## src/rtl/mdu_pkg.sv

```systemverilog
// Shared types and constants for the HI/LO divide sequencer.
package mdu_pkg;

  localparam int DW_DEF = 32;
  localparam int CW_DEF = 6;

  // Wide enough for any practical DW; users slice [DW-1:0].
  localparam logic [63:0] LO_DIV0 = '1;

  typedef enum logic [1:0] {
    ST_IDLE = 2'd0,
    ST_CALC = 2'd1,
    ST_FIX  = 2'd2,
    ST_DONE = 2'd3
  } state_e;

endpackage

```

## src/rtl/mdu_div_core.sv

```systemverilog
// Restoring divider datapath: operand magnitudes, one quotient bit per step,
// and sign/div-by-zero fix-up into the HI (remainder) / LO (quotient) result.
module mdu_div_core
  import mdu_pkg::*;
#(
  parameter int DW = DW_DEF
) (
  input  logic          clk,
  input  logic          rst,
  input  logic          load,
  input  logic          step,
  input  logic          fix,
  input  logic          is_signed,
  input  logic [DW-1:0] op_a,
  input  logic [DW-1:0] op_b,
  output logic [DW-1:0] hi_out,
  output logic [DW-1:0] lo_out
);

  logic [DW-1:0] rem_q, rem_d, dvd_q, dvd_d, dvs_q, dvs_d, a_q, a_d;
  logic [DW-1:0] hi_q, hi_d, lo_q, lo_d;
  logic          sgn_q, sgn_d, sa_q, sa_d, sb_q, sb_d, div0_q, div0_d;
  logic [DW:0]   shifted;
  logic          ge;

  // Quotient bits shift into the dividend register as it empties.
  assign shifted = {rem_q, dvd_q[DW-1]};
  assign ge      = (shifted >= {1'b0, dvs_q});

  always_comb begin
    rem_d  = rem_q;
    dvd_d  = dvd_q;
    dvs_d  = dvs_q;
    a_d    = a_q;
    hi_d   = hi_q;
    lo_d   = lo_q;
    sgn_d  = sgn_q;
    sa_d   = sa_q;
    sb_d   = sb_q;
    div0_d = div0_q;
    if (load) begin
      sgn_d  = is_signed;
      sa_d   = op_a[DW-1];
      sb_d   = op_b[DW-1];
      div0_d = (op_b == '0);
      a_d    = op_a;
      dvd_d  = (is_signed && op_a[DW-1]) ? -op_a : op_a;
      dvs_d  = (is_signed && op_b[DW-1]) ? -op_b : op_b;
      rem_d  = '0;
    end else if (step) begin
      if (ge) begin
        rem_d = shifted[DW-1:0] - dvs_q;
        dvd_d = {dvd_q[DW-2:0], 1'b1};
      end else begin
        rem_d = shifted[DW-1:0];
        dvd_d = {dvd_q[DW-2:0], 1'b0};
      end
    end else if (fix) begin
      if (div0_q) begin
        lo_d = LO_DIV0[DW-1:0];
        hi_d = a_q;
      end else begin
        lo_d = (sgn_q && (sa_q ^ sb_q)) ? -dvd_q : dvd_q;
        hi_d = (sgn_q && sa_q) ? -rem_q : rem_q;
      end
    end
  end

  always_ff @(posedge clk) begin
    if (rst) begin
      rem_q  <= '0;
      dvd_q  <= '0;
      dvs_q  <= '0;
      a_q    <= '0;
      hi_q   <= '0;
      lo_q   <= '0;
      sgn_q  <= 1'b0;
      sa_q   <= 1'b0;
      sb_q   <= 1'b0;
      div0_q <= 1'b0;
    end else begin
      rem_q  <= rem_d;
      dvd_q  <= dvd_d;
      dvs_q  <= dvs_d;
      a_q    <= a_d;
      hi_q   <= hi_d;
      lo_q   <= lo_d;
      sgn_q  <= sgn_d;
      sa_q   <= sa_d;
      sb_q   <= sb_d;
      div0_q <= div0_d;
    end
  end

  assign hi_out = hi_q;
  assign lo_out = lo_q;

endmodule

```

## src/rtl/mdu_div_ctrl.sv

```systemverilog
// Multi-cycle DIV/DIVU sequencer with pipeline stall and one-shot HI/LO write.
// Optional MDU_DIV0_FAST_EN: divide-by-zero skips the iterative phase.
//   state | meaning
//   IDLE  | waiting for an accepted start
//   CALC  | one restoring step per cycle, DW steps
//   FIX   | sign / div0 correction, results registered
//   DONE  | hilo_we pulse, then back to IDLE
module mdu_div_ctrl
  import mdu_pkg::*;
#(
  parameter int DW = DW_DEF,
  parameter int CW = CW_DEF
) (
  input  logic          clk,
  input  logic          rst,
  input  logic          start,
  input  logic          is_signed,
  input  logic [DW-1:0] op_a,
  input  logic [DW-1:0] op_b,
  input  logic          flush,
  input  logic          hl_rd_req,
  input  logic          hl_wr_req,
  output logic          busy,
  output logic          stall,
  output logic          hilo_we,
  output logic [DW-1:0] hi_out,
  output logic [DW-1:0] lo_out
);

  state_e        state_q, state_d;
  logic [CW-1:0] count_q, count_d;
  logic          load, step, fix;

  always_comb begin
    state_d = state_q;
    count_d = count_q;
    load    = 1'b0;
    step    = 1'b0;
    fix     = 1'b0;
    unique case (state_q)
      ST_IDLE: begin
        if (start && !flush) begin
          load    = 1'b1;
          count_d = '0;
`ifdef MDU_DIV0_FAST_EN
          state_d = (op_b == '0) ? ST_FIX : ST_CALC;
`else
          state_d = ST_CALC;
`endif
        end
      end
      ST_CALC: begin
        if (flush) begin
          state_d = ST_IDLE;
        end else begin
          step    = 1'b1;
          count_d = count_q + 1'b1;
          if (count_q == CW'(DW - 1)) state_d = ST_FIX;
        end
      end
      ST_FIX: begin
        if (flush) begin
          state_d = ST_IDLE;
        end else begin
          fix     = 1'b1;
          state_d = ST_DONE;
        end
      end
      // Flush is ignored here: the owning instruction has already left EX.
      ST_DONE: state_d = ST_IDLE;
      default: state_d = ST_IDLE;
    endcase
  end

  always_ff @(posedge clk) begin
    if (rst) begin
      state_q <= ST_IDLE;
      count_q <= '0;
    end else begin
      state_q <= state_d;
      count_q <= count_d;
    end
  end

  assign busy    = (state_q != ST_IDLE);
  assign hilo_we = (state_q == ST_DONE);
  assign stall   = busy & (hl_rd_req | hl_wr_req | start);

  mdu_div_core #(.DW(DW)) u_core (
    .clk       (clk),
    .rst       (rst),
    .load      (load),
    .step      (step),
    .fix       (fix),
    .is_signed (is_signed),
    .op_a      (op_a),
    .op_b      (op_b),
    .hi_out    (hi_out),
    .lo_out    (lo_out)
  );

endmodule
```

## config.mk

```make
export PLATFORM = ihp-sg13g2
export DESIGN_NAME = mdu_div_ctrl
export DESIGN_NICKNAME = d
export VERILOG_FILES = /design/src/rtl/mdu_pkg.sv /design/src/rtl/mdu_div_core.sv /design/src/rtl/mdu_div_ctrl.sv
export SDC_FILE = /design/constraint.sdc
export NUM_CORES = 1
export LEC_CHECK = 0
export BUFFER_PORTS_ARGS = -buffer_cell sg13g2_buf_2
export CORE_MARGIN = 22
export CORE_UTILIZATION = 43
export CTS_CLUSTER_SIZE = 5
export DETAILED_ROUTE_END_ITERATION = 8
export PLACE_DENSITY = 0.63
export SKIP_CTS_REPAIR_TIMING = 1
export SYNTH_ARGS = -nofsm -noshare
export SYNTH_HDL_FRONTEND = slang
export SYNTH_SLANG_ARGS = --single-unit
export TNS_END_PERCENT = 30
```

## constraint.sdc

```tcl
create_clock -name clk -period 5.8 [get_ports clk]
set_input_delay 1.16 -clock clk [delete_from_list [all_inputs] [get_ports clk]]
set_output_delay 1.16 -clock clk [all_outputs]
set_load 0.05 [all_outputs]
```

## After elaboration in Yosys (flattened, before gate mapping)

Index checks and enable logic that the tools add are counted.

| word-level totals | value |
|---|---|
| register bits after elaboration | 204 |
| bits in latches | 0 |
| bits in writable memories | 0 |
| memory bits (read-only) | 0 |
| bits of input ports | 71 |
| output and inout port bits | 67 |
| word-level logic and storage cells | 70 |
| memories kept | 0 |

| cells by class | value |
|---|---|
| add/sub/neg operators | 6 |
| multipliers | 0 |
| divide/modulo/power cells | 0 |
| order comparisons | 1 |
| equality and inequality tests | 7 |
| shift-type cells | 0 |
| mux-type cells | 23 |
| bitwise gates (word level) | 6 |
| reductions and logical operators | 15 |

Operator list:

| kind | number |
|---|---|
| 32-bit two-way mux | 9 |
| 32-bit negator | 4 |
| 33-bit by 32-bit >= comparator with 1-bit output | 1 |
| 32-bit zero test | 1 |
| 32-bit subtractor | 1 |
| 6-bit two-way mux | 2 |
| 6-bit one-hot mux with 2 select lines | 1 |
| 2-bit two-way mux | 4 |
| 2-bit one-hot mux with 4 select lines | 1 |
| 6-bit by 1-bit adder with 6-bit output, second input constant | 1 |
| 6-bit by 5-bit == test with 1-bit output, second input constant | 1 |
| 1-bit two-way mux | 6 |
| 3-bit AND reduction | 2 |
| 2-bit nonzero test | 3 |
| 1-bit logical AND | 5 |
| 2-bit == test, second input constant | 2 |
| 2-bit inequality test, second input constant | 2 |
| 3-bit inequality test, second input constant | 1 |
| 2-bit by 1-bit == test with 1-bit output, second input constant | 1 |
| 2-bit zero test | 1 |
| 1-bit inverter | 2 |
| 1-bit OR | 2 |
| 2-bit AND reduction | 1 |
| 2-bit OR reduction | 1 |
| 3 further kinds | 3 |

## Logic depth before layout (Yosys ltp)

Gate-level depths: netlist of run 1.

| logic depth | value |
|---|---|
| depth in word-level cells | 6 |
| mapped depth | 19 |
| mapped depth without buffers | 12 |

## By module

Synthesis of run 1 repeated with hierarchy kept, for this count alone.

| unflattened totals | value |
|---|---|
| cell total of the unflattened synthesis | 1,888 |
| area total of the unflattened synthesis | 25,345.2 um^2 |

By module, submodules not included:

| module | instances | cells an instance | area each (um^2) | seq. area each (um^2) |
|---|---|---|---|---|
| mdu_div_core | 1 | 1,823 | 24,430.7 | 9,552.8 |
| mdu_div_ctrl | 1 | 65 | 914.4 | 391.9 |

## Worst setup path before layout of run 1

OpenSTA, ideal clock, no wires.

| timing | value |
|---|---|
| kind | input to register |
| start point | input port op_b[0] |
| end point | register u_core.dvs_q[30] |
| setup time | 0.126 ns |
| arrival time | 2.929 ns |
| data required time | 5.674 ns |
| setup slack | 2.746 ns |
| cell stages on the path | 16 |
| buffers on the path | 4 |
| cells stage by stage | buf_4 > or4_1 > buf_2 > or4_1 > nor4_1 > and4_1 > buf_2 > nand4_1 > buf_2 > nor4_1 > nand2b_1 > nor3_2 > nor2_1 > xor2_1 > nor2_1 > nor3_1 |

| on the way | value |
|---|---|
| longest elaborated chain between the ends | 2 |

RTL lines:

| what | line | RTL |
|---|---|---|
| start, declared | mdu_div_ctrl.sv:19 | `input logic [DW-1:0] op_b,` |
| 32-bit negator | mdu_div_core.sv:48 | `dvs_d = (is_signed && op_b[DW-1]) ? -op_b : op_b;` |
| 32-bit two-way mux | mdu_div_core.sv:48 |  |
| end signal, assigned | mdu_div_core.sv:84 | `dvs_q <= dvs_d;` |
| end, declared | mdu_div_core.sv:20 | `logic [DW-1:0] rem_q, rem_d, dvd_q, dvd_d, dvs_q, dvs_d, a_q, a_d;` |

No other way between the ends.
A chain may end at the register's enable or synchronous reset.

## Final worst setup path of run 1

| timing | value |
|---|---|
| start point | input port op_a[0] |
| end point | register u_core.dvd_q[30] |

| on the way | value |
|---|---|
| longest elaborated chain between the ends | 3 |

RTL lines:

| what | line | RTL |
|---|---|---|
| start, declared | mdu_div_ctrl.sv:18 | `input logic [DW-1:0] op_a,` |
| 32-bit negator | mdu_div_core.sv:47 | `dvd_d = (is_signed && op_a[DW-1]) ? -op_a : op_a;` |
| 32-bit two-way mux | mdu_div_core.sv:47 |  |
| 32-bit two-way mux | mdu_div_core.sv:41 | `if (load) begin` |
| end signal, assigned | mdu_div_core.sv:83 | `dvd_q <= dvd_d;` |
| end, declared | mdu_div_core.sv:20 |  |

No other way between the ends.

==> results of run 1 <==
[synth_stat cells]
cell type,n
nand2_1,249
a21oi_1,209
nor2_1,209
buf_1,206
dfrbpq_1,203
o21ai_1,162
xnor2_1,111
nor3_1,75
xor2_1,71
inv_1,64
nor2b_1,42
nand2b_1,36
nand3_1,36
and2_1,24
a22oi_1,23
buf_2,23
nand4_1,23
a21o_1,19
nor4_1,17
a221oi_1,14
or2_1,14
and3_1,12
mux2_1,12
buf_4,11
or4_1,10
nand3b_1,5
or3_1,5
buf_8,4
nor3_2,4
nor4_2,4
a21oi_2,3
and4_1,3
nor2_2,2
nor2b_2,2
tiehi,1
[area by class of cell]
cell class / count / area (sq um)
Multi-Input combinational cell: 1396 / 13500
Clock inverter: 1 / 7.26
Inverter: 64 / 348
Sequential cell: 203 / 9940
Fill cell: 3523 / 29200
Tie cell: 203 / 1470
Timing Repair Buffer: 285 / 2320
Clock buffer: 57 / 2390
[flip-flops by register name, summed over array words and instances (netlist names)]
register,flops
u_core.a_q,31
u_core.sb_q,1
u_core.sa_q,1
count_q,6
u_core.dvs_q,32
state_q,2
u_core.rem_q,32
u_core.dvd_q,32
u_core.lo_out,32
u_core.sgn_q,1
u_core.div0_q,1
u_core.hi_out,32
[logic make-up after synthesis]
logic type | Yosys count | synth area share
AO/OA/AOI/OAI | 430 | 0.160
XOR/XNOR | 182 | 0.103
buffers and inverters | 308 | 0.0897
flip-flops | 203 | 0.387
multiplexers | 12 | 0.00847
other | 1 | 0.000282
AND/OR/NAND/NOR | 772 | 0.252
[critical path: stages]
cell and delay [ns]:
buf_2 0.08, or4_1 0.27, nor4_2 0.20, nand4_1 0.22, nor2_2 0.19, nand4_1 0.25, nor4_1 0.20, nor2b_1 0.18
nor2b_2 0.16, a21oi_1 0.09, xor2_1 0.11, o21ai_1 0.09, nor2_1 0.04
[placed cells by master, fill, tap and decap left out, types with 42 or more instances in the layout]
cell type / instances
a21oi_1: 209
buf_1: 148
buf_16: 48
buf_2: 137
dfrbpq_1: 203
inv_1: 64
nand2_1: 249
nor2_1: 209
nor2b_1: 42
nor3_1: 75
o21ai_1: 162
tiehi: 203
xnor2_1: 111
xor2_1: 71
[power groups by stage]
| stage | registers [mW] | logic, mW | clock network [mW] |
|---|---|---|---|
| 2_1_floorplan | 1.97 | 0.357 | 0 |
| 5_1_grt | 1.99 | 0.462 | 1.91 |
| 6_report | 1.99 | 0.415 | 1.83 |
| 3_3_place_gp | 2.00 | 0.400 | 0 |
| 3_5_place_dp | 2.00 | 0.407 | 0 |
| 4_1_cts | 1.99 | 0.410 | 1.85 |
[worst paths after layout]
kind,startpoint,endpoint,slack [ns],cells past startpoint
hold reg to reg,u_core.hi_out[14],u_core.hi_out[14],0.29,2
setup / recovery,op_a[0],u_core.dvd_q[30],2.76,13
setup reg to reg,u_core.rem_q[8],u_core.rem_q[20],2.84,13
hold / removal,u_core.hi_out[14],u_core.hi_out[14],0.29,2
[layer usage]
metal / up-vias / wire, um
Metal4: 0 / 1620
Metal2: 5787 / 28500
Metal5: - / 0
Metal1: 6822 / -
Metal3: 241 / 24500
==> results.tsv, run 1 <==
stage	metric	value	unit
run_status	status	completed	
pwr	P_int	3.42	mW
timing	number of max-fanout violations in the final report	0	
critical_path	CP arrival	3.24	ns
cells_and_area	fin util	0.506	
timing	final hold viol count	0	
critical_path	CP Launch Type	primary input	
critical_path	Max Fanout on Critical Path	5	
pwr	P_sw	0.814	mW
place	post-DP HPWL	43.8	mm
floorplanning	Die Wd	289	um
detailed_routing	DRT antenna net count	0	
synthesis	area share of the leading cell type in the synthesized netlist	0.387	
synthesis	syn_area_per_cell	13.5	sq um
timing	Final setup viols	0	
synthesis	FF+latch count, synth	203	
critical_path	CP Data Required Time	5.99	ns
clocking	clock root buffer	buf_8	
global_routing	pin count of the biggest net entering global routing	9	
synthesis	sequential fraction of the synthesis area	0.387	
floorplanning	Die Height	289	um
synthesis	synthesized netlist cell count	1908	
clocking	Sink Count	203	
timing	minimum clock period	3.04	ns
timing	Setup TNS	0	ns
floorplanning	Initial Util	0.435	
global_routing	Metal2 usage	0.205	
floorplanning	Die Area	83200	sq um
global_routing	global-route wire length before repair	84.7	mm
cells_and_area	Final #Nets	2274	
cells_and_area	design area	29900	sq um
pwr	Clk pwr share	0.433	
global_routing	initial antenna violation count	0	
detailed_routing	drt drc	0	
pwr	Comb power frac	0.098	
timing	clk_skew	0.00864	ns
timing	period utilisation layout	0.525	
place	Inst Count DP	2151	
synthesis	Area contributors post-synth	dfrbpq_1, a21oi_1, nand2_1	
critical_path	Crit. End Element	flip-flop	
min_path	Hold/Removal Path Class	reg -> reg	
global_routing	grt Metal4 use	0.00340	
timing	unrepaired setup endpoints after global routing	no	
cells_and_area	Area Growth Syn to Fin	16.4	%
timing	Final WS setup	2.76	ns
clocking	Clock Latency Late Sink	0.32	ns
job	max_cap viols	0	
global_routing	GRT Resource Usage Total	0.0847	
timing	WHS	0.289	ns
pwr	P_leak	1960	nW
timing	worst slew pin tran	0.470	ns
global_routing	vias in the first global route	12913	
floorplanning	CORE AREA	59100	sq um
place	I/O Buffers	137	
cells_and_area	ant diodes	0	
floorplanning	tap cells	0	
timing	slew margin rel.	0.813	
clocking	maximum clock path buffer count	3	
timing	Max Fclk	328	MHz
clocking	CTS Buf Count	50	
detailed_routing	drt pass-1 iters	4	
synthesis	cell taking the most area after synthesis	dfrbpq_1	
pwr	Reg power frac	0.469	
cells_and_area	ratio of cells with drive above 1 in the final layout	0.0951	
pwr	P per Cell Area	142	nW/um^2
pwr	Power Total	4.24	mW
place	Placed Area	27500	sq um
clocking	CTS tree	done	
global_routing	Metal3 usage	0.137	
detailed_routing	DRT iter0 DRCs	499	
critical_path	critical path type	in -> reg	
synthesis	warnings from Yosys	1	
global_routing	layer carrying the most global-route usage	Metal2	
pwr	switching share of power	0.192	
global_routing	GRT overflow	0	
timing	Slew Viols, Final	0	
cells_and_area	non-filler cells, final	2209	
clocking	register clock-pin slew on the reported worst setup and hold paths	0.02	ns
floorplanning	io pins	138	
floorplanning	FP Rows	64	
detailed_routing	via count	12850	
synthesis	synthesized cell area	25700	sq um
place	Final Wtd Congestion	0.540	
pwr	Peak VDD IR	4.20	mV
detailed_routing	final WL	54.7	mm
detailed_routing	vias per cell	5.82	
clocking	# H-tree levels	3	
synthesis	post-synth cell types	35	
detailed_routing	detailed-route wire length per cell	24.7	um
place	pre-CTS setup slack	2.44	ns
Note: power is estimated with default switching activity, not from simulation.
==> run 2, diff against run 1 <==
--- a/config.mk
+++ b/config.mk
@@ -5,12 +5,13 @@
 export SDC_FILE = /design/constraint.sdc
 export NUM_CORES = 1
 export LEC_CHECK = 0
+export ABC_AREA = 1
 export BUFFER_PORTS_ARGS = -buffer_cell sg13g2_buf_2
 export CORE_MARGIN = 22
 export CORE_UTILIZATION = 43
 export CTS_CLUSTER_SIZE = 5
 export DETAILED_ROUTE_END_ITERATION = 8
-export PLACE_DENSITY = 0.63
+export PLACE_DENSITY = 0.66
 export SKIP_CTS_REPAIR_TIMING = 1
 export SYNTH_ARGS = -nofsm -noshare
 export SYNTH_HDL_FRONTEND = slang
==> constraint.sdc (replaced) <==
create_clock -name clk -period 2.5 [get_ports clk]
set_input_delay 0.5 -clock clk [delete_from_list [all_inputs] [get_ports clk]]
set_output_delay 0.5 -clock clk [all_outputs]
set_load 0.05 [all_outputs]
==> run 2 against run 1 <==
Compared with the run above:
- the flow now finishes with violations (negative setup slack)
- critical path type is now reg -> reg
- largest power group unchanged
- cell count grew 6.0%
- combinational power grew 130%
- register-to-register slack lost 3.3 ns
- largest cell class unchanged
- utilization grew 4.5 points
- sequential power grew 130%
- setup slack lost 3.2 ns
- synthesized cell count shrank 9.7%
==> results.tsv, run 2 <==
stage	metric	value	unit
run_status	status	finished with violations	
run_status	failing checks	negative setup slack	
synthesis	top cells by count, synth	a21oi_1, nand2_1, dfrbpq_1, o21ai_1, nor2_1	
detailed_routing	drt pass-1 iters	4	
clocking	CTS Buf Count	50	
critical_path	CP Data Required Time	2.69	ns
timing	clk_skew	0.00985	ns
min_path	hold path cells	2	
clocking	Sink Count	203	
synthesis	sequential fraction of the synthesis area	0.414	
clocking	clock root buffer	buf_8	
floorplanning	Die Area	78600	sq um
global_routing	vias in the first global route	12704	
pwr	P_int	8.00	mW
cells_and_area	Area Growth Syn to Fin	27.1	%
critical_path	Bufs and invs on worst path	7	
pwr	Peak VDD IR	10.9	mV
min_path	Worst Hold End	count_q[1]	
pwr	Clk pwr share	0.435	
floorplanning	Initial Util	0.434	
global_routing	global-route wire length before repair	81.5	mm
global_routing	GRT overflow	0	
synthesis	Area contributors post-synth	dfrbpq_1, a21oi_1, nand2_1	
synthesis	warnings from Yosys	1	
critical_path	most used cell, CP	nor2_2	
cells_and_area	most frequent cells in the layout	buf_1, a21oi_1, nand2_1, tiehi, dfrbpq_1	
critical_path	Crit. End Element	flip-flop	
critical_path	CP Launch Type	flip-flop	
synthesis	most common cell in the netlist	a21oi_1	
synthesis	cell taking the most area after synthesis	dfrbpq_1	
synthesis	syn_area_per_cell	13.9	sq um
pwr	Comb power frac	0.096	
critical_path	Max Fanout on Critical Path	3	
timing	Final setup viols	60	
floorplanning	Die Height	280	um
critical_path	R2R cell count	33	
timing	final hold viol count	0	
cells_and_area	ratio of cells with drive above 1 in the final layout	0.160	
detailed_routing	DR WL Metal4	1.58	mm
global_routing	initial antenna violation count	0	
critical_path	FF-to-FF Start	u_core.rem_q[0]	
timing	period utilisation layout	1.18	
clocking	register clock-pin slew on the reported worst setup and hold paths	0.02	ns
floorplanning	tap cells	0	
critical_path	critical path type	reg -> reg	
cells_and_area	ant diodes	0	
clocking	Clock Latency Late Sink	0.32	ns
place	Final Wtd Congestion	0.521	
timing	WHS	0.287	ns
detailed_routing	WL Metal3	22.3	mm
timing	slew margin rel.	0.855	
global_routing	GRT Resource Usage Total	0.0875	
place	post-DP HPWL	42.2	mm
synthesis	post-synth cell types	37	
detailed_routing	DRT antenna net count	0	
critical_path	reg-to-reg endpoint	u_core.hi_out[31]	
detailed_routing	vias per cell	5.39	
cells_and_area	Final #Nets	2404	
clocking	# H-tree levels	3	
critical_path	slowest stage cell on the critical path	dfrbpq_2	
critical_path	Worst path max stage delay	0.23	ns
floorplanning	io pins	138	
min_path	Hold Path Origin	count_q[1]	
cells_and_area	most common cell after layout, fill and taps aside	buf_1	
place	I/O Buffers	137	
job	max_cap viols	0	
synthesis	synthesized cell area	24000	sq um
pwr	P_leak	1710	nW
pwr	Reg power frac	0.469	
floorplanning	FP Rows	62	
synthesis	Main synth FF type	dfrbpq_1	
timing	minimum clock period	2.94	ns
pwr	P_sw	1.89	mW
timing	Slew Viols, Final	0	
timing	Final WS setup	-0.440	ns
global_routing	pin count of the biggest net entering global routing	9	
timing	number of max-fanout violations in the final report	0	
floorplanning	CORE AREA	55300	sq um
detailed_routing	DRT iter0 DRCs	561	
synthesis	area share of the leading cell type in the synthesized netlist	0.414	
pwr	P per Cell Area	324	nW/um^2
timing	Max Fclk	340	MHz
min_path	Hold/Removal Path Class	reg -> reg	
synthesis	FF+latch count, synth	203	
floorplanning	Die Wd	280	um
synthesis	synthesized netlist cell count	1722	
pwr	switching share of power	0.191	
clocking	maximum clock path buffer count	3	
critical_path	CP arrival	3.13	ns
detailed_routing	final WL	52.8	mm
detailed_routing	detailed-route wire length per cell	22.5	um
critical_path	R2R Setup Slk	-0.44	ns
timing	unrepaired setup endpoints after global routing	yes	
clocking	CTS tree	done	
critical_path	Top delay family on crit path	simple AND/OR/NAND/NOR gates	
cells_and_area	# fillers	3216	
detailed_routing	via count	12629	
timing	worst slew pin tran	0.364	ns
detailed_routing	drt drc	0	
pwr	Power Total	9.89	mW
detailed_routing	DRT Metal2 WL	28.8	mm
==> run 2: metrics by stage <==
stage / util / setup slack, ns / cells / setup TNS [ns] / instance area (sq um)
3_3_place_gp: 0.503 / -0.662 / 2272 / -20.68 / 27800
5_1_grt: 0.551 / -0.784 / 2342 / -38.28 / 30500
4_1_cts: 0.546 / -0.544 / 2333 / -21.58 / 30200
6_report: 0.551 / -0.440 / 2342 / -18.09 / 30500
3_5_place_dp: 0.503 / -0.699 / 2272 / -26.05 / 27800
2_1_floorplan: - / -0.290 / 1924 / -5.38 / 25600
==> run 2: kinds of logic (layout without fill, tap and decap cells) <==
logic type / Yosys count / in the layout / synth area share
AO/OA/AOI/OAI: 503 / 503 / 0.195
XOR/XNOR: 128 / 128 / 0.0774
buffers and inverters: 291 / 709 / 0.108
flip-flops: 203 / 203 / 0.414
other: 1 / 203 / 0.000302
AND/OR/NAND/NOR: 596 / 596 / 0.205
==> run 2: area by class of cell <==
cell class                      count  area, sq um  area share
Clock inverter                      1         7.26    0.000238
Inverter                          182         1150      0.0376
Tie cell                          203         1470      0.0483
Sequential cell                   203         9950       0.326
Multi-Input combinational cell   1227        11700       0.382
Timing Repair Buffer              466         3880       0.127
Clock buffer                       60         2410      0.0790
==> run 2: power by group through the flow <==
stage / sequential, mW / clock, mW / combinational (mW)
CTS: 4.64 / 4.33 / 0.916
global placement: 4.67 / 0 / 0.890
detailed placement: 4.67 / 0 / 0.908
global route: 4.65 / 4.47 / 1.06
finish: 4.64 / 4.30 / 0.955
floorplan: 4.66 / 0 / 0.611
==> run 2: how the worst max path moves through the flow <==
stage	from	endpoint	cells past startpoint
6_report	u_core.rem_q[0]	u_core.hi_out[31]	33
5_1_grt	u_core.rem_q[1]	u_core.rem_q[24]	34
4_1_cts	u_core.rem_q[0]	u_core.rem_q[19]	36
3_5_place_dp	op_b[1]	u_core.div0_q	34
3_3_place_gp	op_b[1]	u_core.div0_q	34
2_1_floorplan	op_b[1]	u_core.div0_q	33
==> run 2: routing by layer <==
layer   share of wire  vias to the layer above  global-route usage
Metal2           0.55                     5559               0.220
Metal4          0.030                        2             0.00172
Metal1              -                     6824                   -
Metal3           0.42                      244               0.137
Metal5       0.000076                        -                   0
==> run 2: worst register-to-register path: cells and delay by family, from the launching register on <==
| kind | cells | stage delay (ns) |
|---|---|---|
| compound gates | 4 | 0.44 |
| buf+inv | 7 | 0.27 |
| simple gates | 22 | 1.91 |
| flops | 1 | 0.23 |
==> run 3, diff against run 2 <==
--- a/config.mk
+++ b/config.mk
@@ -5,7 +5,6 @@
 export SDC_FILE = /design/constraint.sdc
 export NUM_CORES = 1
 export LEC_CHECK = 0
-export ABC_AREA = 1
 export BUFFER_PORTS_ARGS = -buffer_cell sg13g2_buf_2
 export CORE_MARGIN = 22
 export CORE_UTILIZATION = 43
==> run 3 against run 2 <==
Compared with the run above:
- the run now ends clean
- via count grew 4.8%
- clock power is essentially flat
- sequential power barely moved
- register-to-register slack improved by 0.61 ns
- combinational power increased by 7%
- global-route usage is 0.11 points higher
- count of clock-buffer cells in the layout is 3 lower
- critical path depth is 21 lower
- sequential share of layout area rose by 0.13 points
- first-iteration DRC count up 34%
- critical path type unchanged
- critical endpoint is now u_core.lo_out[31]
- largest power group unchanged
==> results.tsv, run 3 (synthesis results as in run 1) <==
stage	metric	value	unit
run_status	status	completed	
critical_path	FF-to-FF Start	u_core.dvd_q[0]	
clocking	Sink Count	203	
detailed_routing	DRT Metal2 WL	29.7	mm
floorplanning	FP Rows	64	
global_routing	vias in the first global route	13447	
floorplanning	Die Height	289	um
critical_path	Max Fanout on Critical Path	7	
cells_and_area	most frequent cells in the layout	nand2_1, nor2_1, a21oi_1, dfrbpq_1, tiehi	
cells_and_area	Area Growth Syn to Fin	18.2	%
timing	unrepaired setup endpoints after global routing	yes	
job	max_cap viols	0	
detailed_routing	vias per cell	5.84	
cells_and_area	design area	30400	sq um
detailed_routing	drt pass-1 iters	5	
floorplanning	Initial Util	0.435	
min_path	Hold/Removal Path Class	reg -> reg	
global_routing	initial antenna violation count	0	
timing	worst slew pin tran	0.425	ns
clocking	Clock Latency Late Sink	0.32	ns
detailed_routing	via count	13231	
clocking	CTS Buf Count	50	
timing	period utilisation layout	0.932	
cells_and_area	FF+latch area	9940	sq um
cells_and_area	most common cell after layout, fill and taps aside	nand2_1	
timing	minimum clock period	2.33	ns
floorplanning	Die Wd	289	um
critical_path	reg-to-reg endpoint	u_core.lo_out[31]	
cells_and_area	non-filler cells, final	2265	
global_routing	GRT overflow	0	
place	pre-CTS setup slack	0.0160	ns
pwr	P_leak	1940	nW
global_routing	pin count of the biggest net entering global routing	9	
critical_path	R2R Setup Slk	0.17	ns
cells_and_area	fin util	0.514	
place	post-DP HPWL	45.7	mm
floorplanning	CORE AREA	59100	sq um
clocking	# H-tree levels	3	
detailed_routing	final WL	56.9	mm
global_routing	global-route wire length before repair	88.7	mm
critical_path	CP Launch Type	flip-flop	
critical_path	R2R cell count	12	
cells_and_area	Final #Nets	2330	
detailed_routing	detailed-route wire length per cell	25.1	um
detailed_routing	WL Metal3	25.6	mm
global_routing	GRT Resource Usage Total	0.0885	
cells_and_area	# fillers	3522	
clocking	CTS tree	done	
place	I/O Buffers	137	
clocking	register clock-pin slew on the reported worst setup and hold paths	0.02	ns
clocking	clock root buffer	buf_8	
cells_and_area	ant diodes	0	
critical_path	Setup crit end	u_core.lo_out[31]	
place	Placed Area	28000	sq um
timing	Final setup viols	0	
cells_and_area	ratio of cells with drive above 1 in the final layout	0.0985	
critical_path	CP Data Required Time	2.70	ns
critical_path	CP arrival	2.53	ns
timing	number of max-fanout violations in the final report	0	
critical_path	critical path type	reg -> reg	
place	Inst Count DP	2207	
pwr	P per Cell Area	326	nW/um^2
cells_and_area	multi-input logic area	13500	sq um
floorplanning	io pins	138	
timing	clk_skew	0.0143	ns
detailed_routing	DRT antenna net count	0	
timing	Slew Viols, Final	0	
critical_path	Crit. End Element	flip-flop	
timing	Setup TNS	0	ns
floorplanning	tap cells	0	
timing	final hold viol count	0	
timing	slew margin rel.	0.831	
timing	Max Fclk	429	MHz
detailed_routing	DR WL Metal4	1.54	mm
pwr	Power Total	9.91	mW
place	Final Wtd Congestion	0.538	
timing	WHS	0.286	ns
detailed_routing	drt drc	0	
detailed_routing	DRT iter0 DRCs	751	
pwr	Peak VDD IR	8.20	mV
timing	Final WS setup	0.169	ns
clocking	maximum clock path buffer count	3	
floorplanning	Die Area	83200	sq um
critical_path	Crit. Startpoint	u_core.dvd_q[0]	
==> run 3: changes by cell type in the layout (fill, tap and decap cells not counted), sizes merged, moves of 14 or more <==
cell,previous run,this run
a21o,5,19
a21oi,277,212
a22oi,37,23
and2,1,24
buf,526,398
inv,183,65
nand3,54,36
nand4,1,23
nor2b,20,44
nor3,32,79
nor4,2,21
o21ai,180,162
or2,0,14
xor2,28,71
==> run 3: worst min-delay path by stage <==
| stage | startpoint | endpoint | depth (start not counted) |
|---|---|---|---|
| finish | u_core.rem_q[29] | u_core.rem_q[29] | 2 |
| global route | u_core.hi_out[31] | u_core.hi_out[31] | 2 |
| CTS | u_core.rem_q[29] | u_core.rem_q[29] | 2 |
| detailed placement | u_core.rem_q[29] | u_core.rem_q[29] | 2 |
| global placement | u_core.rem_q[29] | u_core.rem_q[29] | 2 |
| floorplan | u_core.a_q[11] | u_core.a_q[11] | 2 |
==> run 3: power by group <==
part | total [mW] | internal [mW] | switching (mW)
logic | 1.02 | 0.409 | 0.609
clock network | 4.28 | 3.03 | 1.25
registers | 4.61 | 4.53 | 0.0765
total | 9.91 | 7.97 | 1.94
==> run 3: routing by layer <==
| metal | track usage | vias to the layer above | share of wire |
|---|---|---|---|
| Metal4 | 0 | 4 | 0.027 |
| Metal3 | 0.145 | 284 | 0.45 |
| Metal1 | - | 6928 | - |
| Metal2 | 0.216 | 6015 | 0.52 |
| Metal5 | 0 | - | 0.00061 |
==> run 3: final cells by class <==
class	count	share of cell area
timing repair buffer	341	0.0915
multi-input combinational	1396	0.443
tie	203	0.0485
inverter	64	0.0115
clock inverter	1	0.000239
clock buffer	57	0.0786
sequential	203	0.327
==> run 3: critical path, cell delays in order, from the launching register on <==
cell	delay (ns)
dfrbpq_1	0.24
nor4_2	0.21
nand4_1	0.22
nor4_2	0.21
nand3_1	0.17
or4_1	0.23
nor3_2	0.12
nand3_1	0.19
or4_1	0.24
nor3_2	0.12
a21oi_2	0.09
xnor2_1	0.11
a21oi_2	0.07
